File: config.mk
export PLATFORM = ihp-sg13g2
export DESIGN_NAME = key_op_capture_flat
export DESIGN_NICKNAME = d
export VERILOG_FILES = /design/src/rtl/calc_pkg.sv /design/src/rtl/key_op_capture_if.sv /design/src/rtl/key_debounce.sv /design/src/rtl/key_op_capture.sv /design/src/flat_wrapper.sv
export SDC_FILE = /design/constraint.sdc
export NUM_CORES = 1
export LEC_CHECK = 0
export BUFFER_PORTS_ARGS = -buffer_cell sg13g2_buf_2
export CAP_MARGIN = 5
export CORE_AREA = 18 18 172 175
export CTS_CLUSTER_SIZE = 5
export DETAILED_ROUTE_END_ITERATION = 8
export DIE_AREA = 0 0 190 193
export GPL_TIMING_DRIVEN = 0
export PLACE_DENSITY = 0.66
export SETUP_SLACK_MARGIN = 0.5
export SLEW_MARGIN = 20
export SYNTH_ARGS = -nofsm -noshare
export SYNTH_HDL_FRONTEND = slang
export SYNTH_SLANG_ARGS = --single-unit
File: constraint.sdc
create_clock -name CLOCK_50 -period 1.3 [get_ports CLOCK_50]
set_input_delay 0.39 -clock CLOCK_50 [delete_from_list [all_inputs] [get_ports CLOCK_50]]
set_output_delay 0.39 -clock CLOCK_50 [all_outputs]
set_load 0.005 [all_outputs]
File: src/rtl/calc_pkg.sv
// Shared op codes, FSM states and key-to-op mapping for the calculator front end.
// Pure declarations: no latency, no backpressure.
package calc_pkg;

    localparam logic [1:0] OP_DIV = 2'd0;
    localparam logic [1:0] OP_MUL = 2'd1;
    localparam logic [1:0] OP_SUB = 2'd2;
    localparam logic [1:0] OP_ADD = 2'd3;

    typedef enum logic [1:0] {
        ST_IDLE     = 2'd0,
        ST_VALID    = 2'd1,
        ST_WAIT_REL = 2'd2
    } state_t;

    // Only meaningful for a one-hot press vector; KEY0..KEY3 map to DIV..ADD.
    function automatic logic [1:0] key_to_op(input logic [3:0] press);
        logic [1:0] op;
        op = OP_DIV;
        if (press[1]) op = OP_MUL;
        if (press[2]) op = OP_SUB;
        if (press[3]) op = OP_ADD;
        return op;
    endfunction

endpackage

File: src/rtl/key_op_capture_if.sv
// Operation request bus toward the arithmetic stage: op code plus two operands.
// Valid/ready: master holds op_valid and payload stable until op_ready is seen.
interface key_op_capture_if #(parameter int W = 8);

    logic         op_valid;
    logic         op_ready;
    logic [1:0]   op;
    logic [W-1:0] opa;
    logic [W-1:0] opb;

    modport master (output op_valid, output op, output opa, output opb, input op_ready);
    modport slave  (input op_valid, input op, input opa, input opb, output op_ready);

endinterface

File: src/rtl/key_debounce.sv
// Synchronises and debounces one active-low key into an active-high level.
// Latency 2 + DB_CYCLES clocks from a stable raw edge; no backpressure.
module key_debounce #(
    parameter int DB_CYCLES = 1000000,
    parameter int DB_W      = 20
) (
    input  logic CLOCK_50,
    input  logic rst_n,
    input  logic clr,
    input  logic raw_n,
    output logic level
);

    localparam logic [DB_W-1:0] CNT_LAST = DB_W'(DB_CYCLES - 1);

    logic            sync1;
    logic            sync2;
    logic [DB_W-1:0] cnt;

    // Synchroniser idles at 1 so a cleared key reads as released.
    always_ff @(posedge CLOCK_50 or negedge rst_n) begin
        if (!rst_n) begin
            sync1 <= 1'b1;
            sync2 <= 1'b1;
        end else if (clr) begin
            sync1 <= 1'b1;
            sync2 <= 1'b1;
        end else begin
            sync1 <= raw_n;
            sync2 <= sync1;
        end
    end

    always_ff @(posedge CLOCK_50 or negedge rst_n) begin
        if (!rst_n) begin
            cnt   <= '0;
            level <= 1'b0;
        end else if (clr) begin
            cnt   <= '0;
            level <= 1'b0;
        end else if (~sync2 == level) begin
            cnt <= '0;
        end else if (cnt == CNT_LAST) begin
            level <= ~level;
            cnt   <= '0;
        end else begin
            cnt <= cnt + 1'b1;
        end
    end

endmodule

File: src/rtl/key_op_capture.sv
// Turns one clean KEY press into a single op request with operands snapshotted from SW.
// Request appears 1 clock after the debounced press; held with frozen payload until op_ready.
module key_op_capture
    import calc_pkg::*;
#(
    parameter int W         = 8,
    parameter int DB_CYCLES = 1000000,
    parameter int DB_W      = 20
) (
    input  logic          CLOCK_50,
    input  logic          rst_n,
    input  logic [3:0]    key_n,
    input  logic          clr,
    input  logic [W-1:0]  sw_a,
    input  logic [W-1:0]  sw_b,
    key_op_capture_if.master bus,
    output logic [3:0]    key_db,
    output logic          err_multi
);

    logic [3:0]   key_db_q;
    logic [3:0]   press;
    state_t       state, state_d;
    logic         capture;
    logic         op_valid_q, op_valid_d;
    logic         err_d;
    logic [1:0]   op_q;
    logic [W-1:0] opa_q, opb_q;

    for (genvar i = 0; i < 4; i++) begin : g_db
        key_debounce #(.DB_CYCLES(DB_CYCLES), .DB_W(DB_W)) u_db (
            .CLOCK_50 (CLOCK_50),
            .rst_n    (rst_n),
            .clr      (clr),
            .raw_n    (key_n[i]),
            .level    (key_db[i])
        );
    end

    assign press = key_db & ~key_db_q;

    always_comb begin
        state_d    = state;
        capture    = 1'b0;
        err_d      = 1'b0;
        op_valid_d = op_valid_q;
        case (state)
            ST_IDLE: begin
                if (|press) begin
                    if ($onehot(press)) begin
                        capture    = 1'b1;
                        op_valid_d = 1'b1;
                        state_d    = ST_VALID;
                    end else begin
                        err_d   = 1'b1;
                        state_d = ST_WAIT_REL;
                    end
                end
            end
            ST_VALID: begin
                if (bus.op_ready) begin
                    op_valid_d = 1'b0;
                    state_d    = ST_WAIT_REL;
                end
            end
            ST_WAIT_REL: begin
                if (key_db == 4'b0000) state_d = ST_IDLE;
            end
            default: state_d = ST_IDLE;
        endcase
    end

    always_ff @(posedge CLOCK_50 or negedge rst_n) begin
        if (!rst_n) begin
            state <= ST_IDLE;
        end else if (clr) begin
            state <= ST_IDLE;
        end else begin
            state <= state_d;
        end
    end

    always_ff @(posedge CLOCK_50 or negedge rst_n) begin
        if (!rst_n) begin
            key_db_q   <= '0;
            op_valid_q <= 1'b0;
            err_multi  <= 1'b0;
            op_q       <= OP_DIV;
            opa_q      <= '0;
            opb_q      <= '0;
        end else if (clr) begin
            key_db_q   <= '0;
            op_valid_q <= 1'b0;
            err_multi  <= 1'b0;
            op_q       <= OP_DIV;
            opa_q      <= '0;
            opb_q      <= '0;
        end else begin
            key_db_q   <= key_db;
            op_valid_q <= op_valid_d;
            err_multi  <= err_d;
            // Payload only moves on capture, so it survives acceptance.
            if (capture) begin
                op_q  <= key_to_op(press);
                opa_q <= sw_a;
                opb_q <= sw_b;
            end
        end
    end

    assign bus.op_valid = op_valid_q;
    assign bus.op       = op_q;
    assign bus.opa      = opa_q;
    assign bus.opb      = opb_q;

endmodule
File: src/flat_wrapper.sv
// flat-port wrapper written by rule: the top's interface ports become plain ports
module key_op_capture_flat import calc_pkg::*;
#(
    parameter int W         = 8,
    parameter int DB_CYCLES = 1000000,
    parameter int DB_W      = 20
)
  (CLOCK_50, rst_n, key_n, clr, sw_a, sw_b, key_db, err_multi, bus_op_valid, bus_op, bus_opa, bus_opb, bus_op_ready);
  key_op_capture_if #(.W(W)) bus_i ();
  input  logic CLOCK_50;
  input  logic rst_n;
  input  logic [3:0] key_n;
  input  logic clr;
  input  logic [W-1:0] sw_a;
  input  logic [W-1:0] sw_b;
  output logic [3:0] key_db;
  output logic err_multi;
  output wire logic [$bits(bus_i.op_valid)-1:0] bus_op_valid;
  output wire logic [$bits(bus_i.op)-1:0] bus_op;
  output wire logic [$bits(bus_i.opa)-1:0] bus_opa;
  output wire logic [$bits(bus_i.opb)-1:0] bus_opb;
  input wire logic [$bits(bus_i.op_ready)-1:0] bus_op_ready;
  assign bus_op_valid = bus_i.op_valid;
  assign bus_op = bus_i.op;
  assign bus_opa = bus_i.opa;
  assign bus_opb = bus_i.opb;
  assign bus_i.op_ready = bus_op_ready;
  key_op_capture #(.W(W), .DB_CYCLES(DB_CYCLES), .DB_W(DB_W)) u_core (.CLOCK_50(CLOCK_50), .rst_n(rst_n), .key_n(key_n), .clr(clr), .sw_a(sw_a), .sw_b(sw_b), .bus(bus_i), .key_db(key_db), .err_multi(err_multi));
endmodule
==> impl_metrics.tcl, run 1 <==
set metrics [dict create \
    timing.critical_path.cells "buf_8 -> nor2b_2 -> nor4_2 -> or3_1 -> and2_1 -> buf_8 -> buf_16 -> buf_16 -> mux2_1" \
    critical_path.max_stage_delay_ps 190 \
    worstMarginPinSlew_ps 242 \
    pin_count 48 \
    die-width_um 190 \
    max_clock_freq_ghz 0.799 \
    cp_num_buf_inv 4 \
    rows 41 \
    syn_to_final_growth_pct 47.1 \
    layout_setup_ws_ps 49.0 \
    finalCriticalPeriod_ps 1250 \
    area_leader_netlist "sg13g2_dfrbpq_1" \
    grt_first_pass_wirelength_um 31400 \
    finalMaxSlewViolations 0 \
    grt_setup_unrepaired "yes" \
    clock-sinks 118 \
    power.density_nw_per_um2 674 \
    holdBufCountCts 0 \
    final_routed_drc_violation_total 0 \
    dr.pass1.iters 4 \
    seq_area_um2 5830 \
    syn_avg_cell_area_um2 18.5 \
    worstSetupEndpointType "register" \
    clk_latency_ps 370 \
    critical_path.startpoint_type "register" \
    timing.setup.critical_path_class "reg2reg" \
    yosys.cell_types.count 31 \
    clock-skew-final_ps 17.9 \
    hold_class "in2reg" \
    ys_top_cells_by_area "sg13g2_dfrbpq_1 (55%), sg13g2_nor2_1 (6.7%), sg13g2_xor2_1 (6.7%), sg13g2_xnor2_1 (4.5%), sg13g2_nor2b_1 (4.2%)" \
    num_tap_cells 0 \
    dp_worst_setup_slack_ps -298 \
    initial_core_util 0.438 \
    drv.max_cap_violation_count 0 \
    grt_pass1_vias 4863 \
    antennaDiodeCount 0 \
    worst_vdd_drop_mv 7.10 \
    synth_top_flop_cell "sg13g2_dfrbpq_1" \
    multi_input_comb_area_um2 4570 \
    ys_ff_latch 118 \
    fillers 1060 \
    syn-instance-count 564 \
    critPathSlowestCell "sg13g2_dfrbpq_2" \
    yosysTopAreaCellShare 0.555 \
    drv_fanout 1 \
    drt-total-wl_um 20800 \
    grt_max_degree 17 \
    critPathRequiredTime_ps 1540 \
    cellLeakagePower_uw 0.686 \
    violations "fanout limit" \
    wl_per_cell_um 24.7 \
    mapped_nets 588 \
    ctsHtreeMaxLevel 5 \
    drtAntennaViolNets 0 \
    setup_violations 0 \
    tritoncts_clock_tree "built" \
    arrival_ps 1490 \
    gr-usage-all-layers 0.0730 \
    core_region_area_um2 23800 \
    clock-root-buffer "sg13g2_buf_8" \
    synth.cell_area_um2 10400 \
    timing.slew.headroom 0.903 \
    crit_path_max_fanout 8 \
    place.gp.congestion 0.526 \
    clk_transition_reported_paths_ps 20 \
    detailedRoute.firstIterationViolations 225 \
    final_hold_viol_count 0 \
    finalCritPeriodShare 0.962 \
    die_area_um2 36700 \
    cts_max_path_buffers 3 \
    whs_ps 146 \
    via_per_inst 5.63 \
    chipHeight_um 193 \
    worst_path_dominant_cell_family "simple AND/OR/NAND/NOR gates" \
    finalNetCount 857 \
    place.detailed.hpwl_um 12000 \
    tritoncts.num_buffers 49 \
    detailroute.via_count 4745 \
    ys.warnings.count 1 \
    grt_overflow 0 \
    status "complete, but fails checks" \
    count_of_buffers_from_port_buffering 47 \
    layout.core_utilization 0.644 \
    drive_gt1_frac 0.394 \
    initial_antenna_violation_count 0 \
    share_of_the_yosys_chip_area_belonging_to_registers 0.555 \
]
[where the power goes]
group          switching, uW  internal, uW  total (uW)
combinational            120           127         248
clock                   1460          3680        5150
sequential              4.40          4940        4940
total                   1590          8750       10300
[cell type report]
class                           count  area share
Inverter                            9     0.00320
Clock inverter                     10     0.00355
Sequential cell                   118       0.380
Buffer                             36      0.0462
Clock buffer                       51      0.0991
Timing Repair Buffer              218       0.170
Multi-Input combinational cell    401       0.298
[flip-flops by register name, indices dropped and copies added (netlist names)]
signal,flops
u_core.bus.op,2
u_core.err_multi,1
u_core.state,2
u_core.bus.opb,8
u_core.g_db.u_db.level,4
u_core.g_db.u_db.cnt,80
u_core.bus.opa,8
u_core.g_db.u_db.sync1,4
u_core.key_db_q,4
u_core.bus.op_valid,1
u_core.g_db.u_db.sync2,4
[worst register-to-register path: stages (launching register included)]
cell	delay [ps]
sg13g2_dfrbpq_2	190
sg13g2_buf_8	90
sg13g2_nor2b_2	100
sg13g2_nor4_2	140
sg13g2_or3_1	140
sg13g2_and2_1	110
sg13g2_buf_8	80
sg13g2_buf_16	70
sg13g2_buf_16	70
sg13g2_mux2_1	150
[metrics by stage]
step | std cells | power (uW) | setup TNS, ps | cell area (um2)
after global routing | 843 | 10600 | -8.24 | 15300
after global placement | 611 | 5140 | -86470 | 11100
final | 843 | 10300 | 0 | 15300
after floorplan | 564 | 5050 | 0 | 10700
after detailed placement | 641 | 5150 | -12750 | 11300
after CTS | 804 | 10300 | 0 | 14400
[final timing paths]
kind,start,to,slack [ps],depth (start not counted)
min reg2reg,u_core.g_db[3].u_db.sync1,u_core.g_db[3].u_db.sync2,260,1
max,u_core.g_db[2].u_db.level,u_core.bus.opb[0],50,9
min,key_n[3],u_core.g_db[3].u_db.sync1,150,2
min in group asynchronous,rst_n,u_core.g_db[1].u_db.cnt[6],340,2
max reg2reg,u_core.g_db[2].u_db.level,u_core.bus.opb[0],50,9
max in group asynchronous,rst_n,u_core.bus.opa[0],510,5
[per-layer routing]
layer,part of all wire,vias to the layer above,global-route usage,wire length [um]
Metal2,0.59,2163,0.197,12300
Metal3,0.39,74,0.106,8120
Metal1,-,2508,-,-
Metal5,0,-,0,0
Metal4,0.021,0,0.000373,439
[cell usage in the layout (no fill, tap or decap), types with 20 or more instances in the layout]
cell | Yosys | routed
sg13g2_nand4_1 | 20 | 20
sg13g2_dfrbpq_1 | 118 | 92
sg13g2_nor2_2 | 3 | 54
sg13g2_buf_16 | 0 | 24
sg13g2_mux2_1 | 20 | 20
sg13g2_dfrbpq_2 | 0 | 26
sg13g2_nor2b_1 | 48 | 46
sg13g2_buf_2 | 4 | 92
sg13g2_xnor2_1 | 32 | 32
sg13g2_nor2_1 | 96 | 45
sg13g2_xor2_1 | 48 | 48
sg13g2_buf_1 | 25 | 89
sg13g2_nand3_1 | 26 | 26
sg13g2_buf_8 | 4 | 89
[synthesized netlist by cell type, types with 3 or more instances]
cell,count
sg13g2_xnor2_1,32
sg13g2_mux2_1,20
sg13g2_nor4_1,10
sg13g2_inv_1,9
sg13g2_nand2b_1,19
sg13g2_xor2_1,48
sg13g2_nor3_1,5
sg13g2_buf_1,25
sg13g2_and3_1,4
sg13g2_and4_1,11
sg13g2_nor2_2,3
sg13g2_nor2b_1,48
sg13g2_nand3_1,26
sg13g2_and2_1,6
sg13g2_nand4_1,20
sg13g2_nand2_1,27
sg13g2_buf_2,4
sg13g2_dfrbpq_1,118
sg13g2_buf_4,3
sg13g2_o21ai_1,5
sg13g2_a21oi_1,8
sg13g2_nor4_2,3
sg13g2_buf_8,4
sg13g2_nor2_1,96
[repair_timing]
item                                    4_1_cts  5_1_grt
setup buffers                               102       39
cloned                                        0        0
pin swaps                                    41       50
gates resized for setup                     119      107
hold endpoints to repair                      0        0
endpoints found under the setup margin      210      141
[cell families (layout without fill, tap and decap cells)]
| logic type | count (synthesis) | in the layout | share of synthesized area |
|---|---|---|---|
| AOI/OAI and AO/OA | 15 | 15 | 0.0137 |
| xor gates and xnor gates | 80 | 80 | 0.111 |
| DFF | 118 | 118 | 0.555 |
| buffers and inverters | 45 | 324 | 0.0388 |
| muxes | 20 | 20 | 0.0348 |
| and+or+nand+nor | 286 | 286 | 0.247 |
No activity file was read; power rests on OpenSTA's default activity.
==> run 2: changes to the inputs <==
--- a/config.mk
+++ b/config.mk
@@ -7,12 +7,12 @@
 export LEC_CHECK = 0
 export BUFFER_PORTS_ARGS = -buffer_cell sg13g2_buf_2
 export CAP_MARGIN = 5
-export CORE_AREA = 18 18 172 175
+export CORE_AREA = 18 18 161 164
 export CTS_CLUSTER_SIZE = 5
 export DETAILED_ROUTE_END_ITERATION = 8
-export DIE_AREA = 0 0 190 193
+export DIE_AREA = 0 0 179 182
 export GPL_TIMING_DRIVEN = 0
-export PLACE_DENSITY = 0.66
+export PLACE_DENSITY = 0.75
 export SETUP_SLACK_MARGIN = 0.5
 export SLEW_MARGIN = 20
 export SYNTH_ARGS = -nofsm -noshare
==> run 2 against run 1 <==
  * The run ends with fanout limit, setup timing unresolved
  * Hold slack got worse by 5.4 ps
  * Utilization increased by 11 points
  * Total power increased by 0.95%
  * First-iteration DRC count increased by 110%
  * Clock skew decreased by 6.8 ps
  * Non-clock buffer count increased by 20
  * Worst setup slack got worse by 150 ps
  * Sequential share of layout area decreased by 0.13 points
==> impl_metrics.tcl, run 2 (synthesis results as in run 1) <==
set metrics [dict create \
    max_clock_freq_ghz 0.712 \
    critical_path.startpoint_type "register" \
    fillers 693 \
    timing.critical_path.cells "buf_8 -> nand2b_1 -> buf_1 -> buf_1 -> buf_2 -> buf_2 -> buf_1 -> buf_1 -> buf_1 -> buf_1 -> buf_2 -> a21oi_2 -> o21ai_1 -> a21oi_1" \
    reg2reg_depth 14 \
    dr.pass1.iters 5 \
    cellLeakagePower_uw 0.495 \
    drtAntennaViolNets 0 \
    worstMarginPinSlew_ps 235 \
    grt_setup_unrepaired "yes" \
    grt_pass1_vias 5138 \
    cts_max_path_buffers 3 \
    worstReg2RegEnd "u_core.state[1]" \
    core_region_area_um2 20500 \
    violations "fanout limit, setup timing" \
    place.gp.congestion 0.511 \
    multi_input_comb_area_um2 4520 \
    crit_path_max_fanout 3 \
    finalNetCount 877 \
    final-instance-count-excl-fill 862 \
    detailedRoute.firstIterationViolations 462 \
    timing.setup.critical_path_class "reg2reg" \
    syn_to_final_growth_pct 47.6 \
    pin_count 48 \
    initial_antenna_violation_count 0 \
    r2r_setup_slack_ps -110 \
    largest_register_ffs 80 \
    crit_end "u_core.state[1]" \
    antennaDiodeCount 0 \
    final_hold_viol_count 0 \
    clock-sinks 118 \
    chipHeight_um 182 \
    grt_first_pass_wirelength_um 35000 \
    ctsHtreeMaxLevel 5 \
    gr-usage-all-layers 0.0920 \
    holdBufCountCts 0 \
    grt_overflow 0 \
    drive_gt1_frac 0.374 \
    seq_area_um2 5830 \
    critPathRequiredTime_ps 1530 \
    num_tap_cells 0 \
    hold_class "in2reg" \
    worst_vdd_drop_mv 9.24 \
    drt-total-wl_um 25900 \
    wl_per_cell_um 30.1 \
    layout.core_utilization 0.751 \
    clk_latency_ps 370 \
    tritoncts_clock_tree "built" \
    rows 38 \
    power.total_uw 10400 \
    layout_setup_ws_ps -105 \
    grt_max_degree 17 \
    die_area_um2 32600 \
    worstSetupEndpointType "register" \
    cp_num_buf_inv 10 \
    whs_ps 140 \
    setup.worst_path.start "u_core.g_db[0].u_db.level" \
    finalCriticalPeriod_ps 1410 \
    clock-skew-final_ps 11.1 \
    worst_path_dominant_cell_family "buffers and inverters" \
    registers.top_by_ff_count "u_core.g_db.u_db.cnt" \
    power.density_nw_per_um2 678 \
    dp_worst_setup_slack_ps -336 \
    final_routed_drc_violation_total 0 \
    layout_commonest_cell "sg13g2_buf_1" \
    clk_transition_reported_paths_ps 30 \
    timing.rr.start "u_core.g_db[0].u_db.level" \
    detailroute.via_count 5477 \
    finalMaxSlewViolations 0 \
    cp_dominant_cell_by_count "sg13g2_buf_1" \
    die-width_um 179 \
    arrival_ps 1640 \
    critical_path_cell_count 14 \
    clock-root-buffer "sg13g2_buf_8" \
    critical_path.max_stage_delay_ps 190 \
    setup_violations 10 \
    place.detailed.hpwl_um 11700 \
    placed_cells_incl_taps 642 \
    finalCritPeriodShare 1.08 \
    drv.max_cap_violation_count 0 \
    commonest_cells_after_routing_fill_and_taps_aside "sg13g2_buf_1 (107), sg13g2_buf_2 (99), sg13g2_dfrbpq_1 (91)" \
    tritoncts.num_buffers 49 \
    drv_fanout 1 \
    count_of_buffers_from_port_buffering 47 \
    initial_core_util 0.509 \
    timing.slew.headroom 0.906 \
    critPathSlowestCell "sg13g2_dfrbpq_2" \
    via_per_inst 6.35 \
    status "complete, but fails checks" \
]
==> run 2: cell types whose count changed in the layout (fill, tap and decap cells not counted), sizes merged <==
cell / delta
buf: +19
==> run 2: where the power goes <==
group / switching [uW] / internal (uW) / total [uW]
clock network: 1560 / 3670 / 5230
registers: 5.74 / 4940 / 4940
logic: 130 / 130 / 260
total: 1690 / 8740 / 10400
==> run 2: how the worst min path moves through the flow <==
| stage | from | endpoint | slack [ps] | cells past startpoint |
|---|---|---|---|---|
| CTS | key_n[3] | u_core.g_db[3].u_db.sync1 | 120 | 2 |
| global route | key_n[3] | u_core.g_db[3].u_db.sync1 | 120 | 2 |
| finish | key_n[3] | u_core.g_db[3].u_db.sync1 | 140 | 2 |
| floorplan | u_core.g_db[0].u_db.sync1 | u_core.g_db[0].u_db.sync2 | 240 | 1 |
| detailed placement | u_core.g_db[2].u_db.sync1 | u_core.g_db[2].u_db.sync2 | 250 | 1 |
| global placement | u_core.g_db[1].u_db.sync1 | u_core.g_db[1].u_db.sync2 | 250 | 1 |
==> run 2: metal layers <==
layer	wire, um	GRT usage
Metal3	8990	0.122
Metal5	8	0
Metal2	14900	0.255
Metal4	1980	0.00474
==> run 2: worst register-to-register path: stages (launching register included) <==
cell             delay (ps)
sg13g2_dfrbpq_2         190
sg13g2_buf_8             80
sg13g2_nand2b_1          80
sg13g2_buf_1             90
sg13g2_buf_1             80
sg13g2_buf_2             90
sg13g2_buf_2             80
sg13g2_buf_1             70
sg13g2_buf_1             70
sg13g2_buf_1             70
sg13g2_buf_1             70
sg13g2_buf_2             80
sg13g2_a21oi_2           60
sg13g2_o21ai_1           90
sg13g2_a21oi_1           90
==> run 2: cell type report <==
| type | count | area share |
|---|---|---|
| inverters | 9 | 0.00318 |
| clock inverters | 10 | 0.00354 |
| multi-input cells | 401 | 0.294 |
| plain buffers | 36 | 0.0462 |
| clock buffers | 50 | 0.0982 |
| repair buffers | 238 | 0.176 |
| flip-flops and latches | 118 | 0.379 |
==> run 2: metrics by stage <==
stage / cell area (um2) / TNS, ps
floorplan: 10700 / 0
finish: 15400 / -560
global placement: 11100 / -85350
detailed placement: 11400 / -8390
global route: 15400 / -1110
CTS: 14500 / 0
==> run 2: timing repair <==
action,CTS,global route
gates resized for setup,121,96
pin swaps,41,45
setup buffers,120,40
endpoints found under the setup margin,182,172
==> run 3: changes to the inputs <==
--- a/config.mk
+++ b/config.mk
@@ -7,10 +7,10 @@
 export LEC_CHECK = 0
 export BUFFER_PORTS_ARGS = -buffer_cell sg13g2_buf_2
 export CAP_MARGIN = 5
-export CORE_AREA = 18 18 161 164
+export CORE_AREA = 22 22 165 168
 export CTS_CLUSTER_SIZE = 5
 export DETAILED_ROUTE_END_ITERATION = 8
-export DIE_AREA = 0 0 179 182
+export DIE_AREA = 0 0 187 190
 export GPL_TIMING_DRIVEN = 0
 export PLACE_DENSITY = 0.75
 export SETUP_SLACK_MARGIN = 0.5
==> run 3 against run 2 <==
  * The run still ends with fanout limit, setup timing unresolved
  * Via count up 6.2%
  * Global-route usage down 0.68 points
  * Routed wire length up 11%
  * Flip-flop and latch count unchanged
  * Design area up 3.2%
  * Final cell count up 3.0%
  * Fmax down 4.2%
  * Die area up 9.1%
  * Total power up 0.51%
  * Utilization up 2.4 points
  * First-iteration DRC count up 22%
  * Sequential power about the same
  * Largest power group unchanged
==> impl_metrics.tcl, run 3 (synthesis results as in run 1) <==
set metrics [dict create \
    setup_violations 21 \
    place.detailed.hpwl_um 12300 \
    worstMarginPinSlew_ps 284 \
    antennaDiodeCount 0 \
    count_of_buffers_from_port_buffering 47 \
    layout.core_utilization 0.775 \
    holdBufCountCts 0 \
    largest_register_ffs 80 \
    dp_worst_setup_slack_ps -349 \
    detailedRoute.firstIterationViolations 563 \
    drive_gt1_frac 0.391 \
    ctsHtreeMaxLevel 5 \
    clock-sinks 118 \
    syn_to_final_growth_pct 52.4 \
    num_tap_cells 0 \
    clk_transition_reported_paths_ps 30 \
    chipHeight_um 190 \
    final_routed_drc_violation_total 0 \
    clock-root-buffer "sg13g2_buf_8" \
    seq_area_um2 5830 \
    registers.top_by_ff_count "u_core.g_db.u_db.cnt" \
    timing.setup.critical_path_class "reg2reg" \
    cts_max_path_buffers 3 \
    power.density_nw_per_um2 660 \
    cell_internal_pwr_uw 8760 \
    tritoncts_clock_tree "built" \
    grt_setup_unrepaired "yes" \
    finalCriticalPeriod_ps 1470 \
    die-width_um 187 \
    hold_path_end "u_core.g_db[2].u_db.sync1" \
    place.gp.congestion 0.517 \
    detailroute.via_count 5819 \
    p_seq_frac 0.471 \
    gr-usage-all-layers 0.0853 \
    worstHoldPathCells 2 \
    hold_class "in2reg" \
    worstSetupEndpointType "register" \
    drt-total-wl_um 28800 \
    dr.pass1.iters 5 \
    hold_path_startpoint "key_n[2]" \
    rows 38 \
    max_clock_freq_ghz 0.681 \
    via_per_inst 6.55 \
    tritoncts.num_buffers 49 \
    pin_count 48 \
    stdcell_area_um2 15900 \
    commonest_cells_after_routing_fill_and_taps_aside "sg13g2_buf_1 (122), sg13g2_buf_2 (95), sg13g2_buf_8 (94)" \
    p_comb_frac 0.026 \
    timing.rr.start "u_core.g_db[1].u_db.level" \
    critical_path.startpoint_type "register" \
    finalNetCount 901 \
    final_hold_viol_count 0 \
    worst_vdd_drop_mv 10.1 \
    final-instance-count-excl-fill 888 \
    die_area_um2 35500 \
    arrival_ps 1710 \
    crit_path_max_fanout 8 \
    layout_commonest_cell "sg13g2_buf_1" \
    grt_first_pass_wirelength_um 34700 \
    timing.slew.headroom 0.887 \
    initial_antenna_violation_count 0 \
    r2r_setup_slack_ps -170 \
    wl_per_cell_um 32.5 \
    placed_area_um2 11400 \
    drv.max_cap_violation_count 0 \
    reg2reg_depth 10 \
    drtAntennaViolNets 0 \
    worstReg2RegEnd "u_core.bus.opb[5]" \
    placed_cells_incl_taps 642 \
    proportion_of_power_drawn_by_the_clock_network 0.503 \
    grt_max_degree 17 \
    finalCritPeriodShare 1.13 \
    grt_pass1_vias 5204 \
    drv_fanout 1 \
    cellLeakagePower_uw 0.479 \
    initial_core_util 0.509 \
    p_sw_uw 1720 \
    fillers 648 \
    violations "fanout limit, setup timing" \
    status "complete, but fails checks" \
    grt_overflow 0 \
    core_region_area_um2 20500 \
    finalMaxSlewViolations 0 \
    multi_input_comb_area_um2 4580 \
    clk_latency_ps 370 \
    critPathRequiredTime_ps 1540 \
    clock-skew-final_ps 10.5 \
    switching_share 0.164 \
    layout_setup_ws_ps -167 \
]
## run 3: cell types whose count changed in the layout (fill, tap and decap cells not counted), sizes merged
cell	change
buf	+26
## run 3: cell type report
cell class | count | area share
Sequential cell | 118 | 0.367
Multi-Input combinational cell | 401 | 0.289
Timing Repair Buffer | 262 | 0.198
Clock buffer | 52 | 0.0961
Buffer | 36 | 0.0440
Clock inverter | 10 | 0.00343
Inverter | 9 | 0.00309
## run 3: what timing repair did
item / CTS / global route
gates resized for setup: 132 / 127
setup endpoints to repair: 218 / 175
setup buffers: 124 / 60
gates cloned: 0 / 0
pin swaps: 51 / 51
## run 3: worst max-delay path by stage
| stage | startpoint | endpoint | slack (ps) | depth (start not counted) |
|---|---|---|---|---|
| after floorplan | u_core.g_db[1].u_db.level | u_core.bus.opa[5] | 150 | 8 |
| after global placement | rst_n | u_core.g_db[1].u_db.cnt[16] | -770 | 1 |
| after detailed placement | rst_n | u_core.g_db[2].u_db.cnt[15] | -350 | 5 |
| after CTS | u_core.g_db[3].u_db.level | u_core.bus.op[0] | 70 | 14 |
| after global routing | u_core.g_db[3].u_db.level | u_core.bus.opb[5] | -200 | 10 |
| final | u_core.g_db[1].u_db.level | u_core.bus.opb[5] | -170 | 10 |
## run 3: stage by stage
stage / TNS (ps) / total power [uW] / hold WS, ps
4_1_cts: 0 / 10300 / 125
3_3_place_gp: -86050 / 5140 / 248
6_report: -2200 / 10500 / 138
2_1_floorplan: 0 / 5050 / 245
3_5_place_dp: -13730 / 5150 / 250
5_1_grt: -3000 / 10700 / 105
## run 3: routing by layer
layer | routed length, um | share of wire | GRT usage | up-vias
Metal1 | - | - | - | 2606
Metal4 | 3330 | 0.12 | 0.0107 | 4
Metal3 | 9640 | 0.33 | 0.113 | 401
Metal2 | 15800 | 0.55 | 0.232 | 2808
Metal5 | 22 | 0.00076 | 0 | -
## run 3: power by group through the flow
stage / sequential, uW / clock, uW / combinational [uW]
final: 4940 / 5270 / 269
after global routing: 4940 / 5460 / 283
after CTS: 4940 / 5150 / 228
after detailed placement: 4980 / 0 / 178
after global placement: 4990 / 0 / 150
after floorplan: 4980 / 0 / 70.3
## run 3: critical path: stages (launching register included)
cell	delay [ps]
sg13g2_dfrbpq_2	210
sg13g2_nor2b_1	150
sg13g2_buf_2	130
sg13g2_buf_1	90
sg13g2_a221oi_1	50
sg13g2_or3_1	190
sg13g2_and2_1	130
sg13g2_buf_8	110
sg13g2_buf_16	80
sg13g2_buf_16	70
sg13g2_mux2_1	140
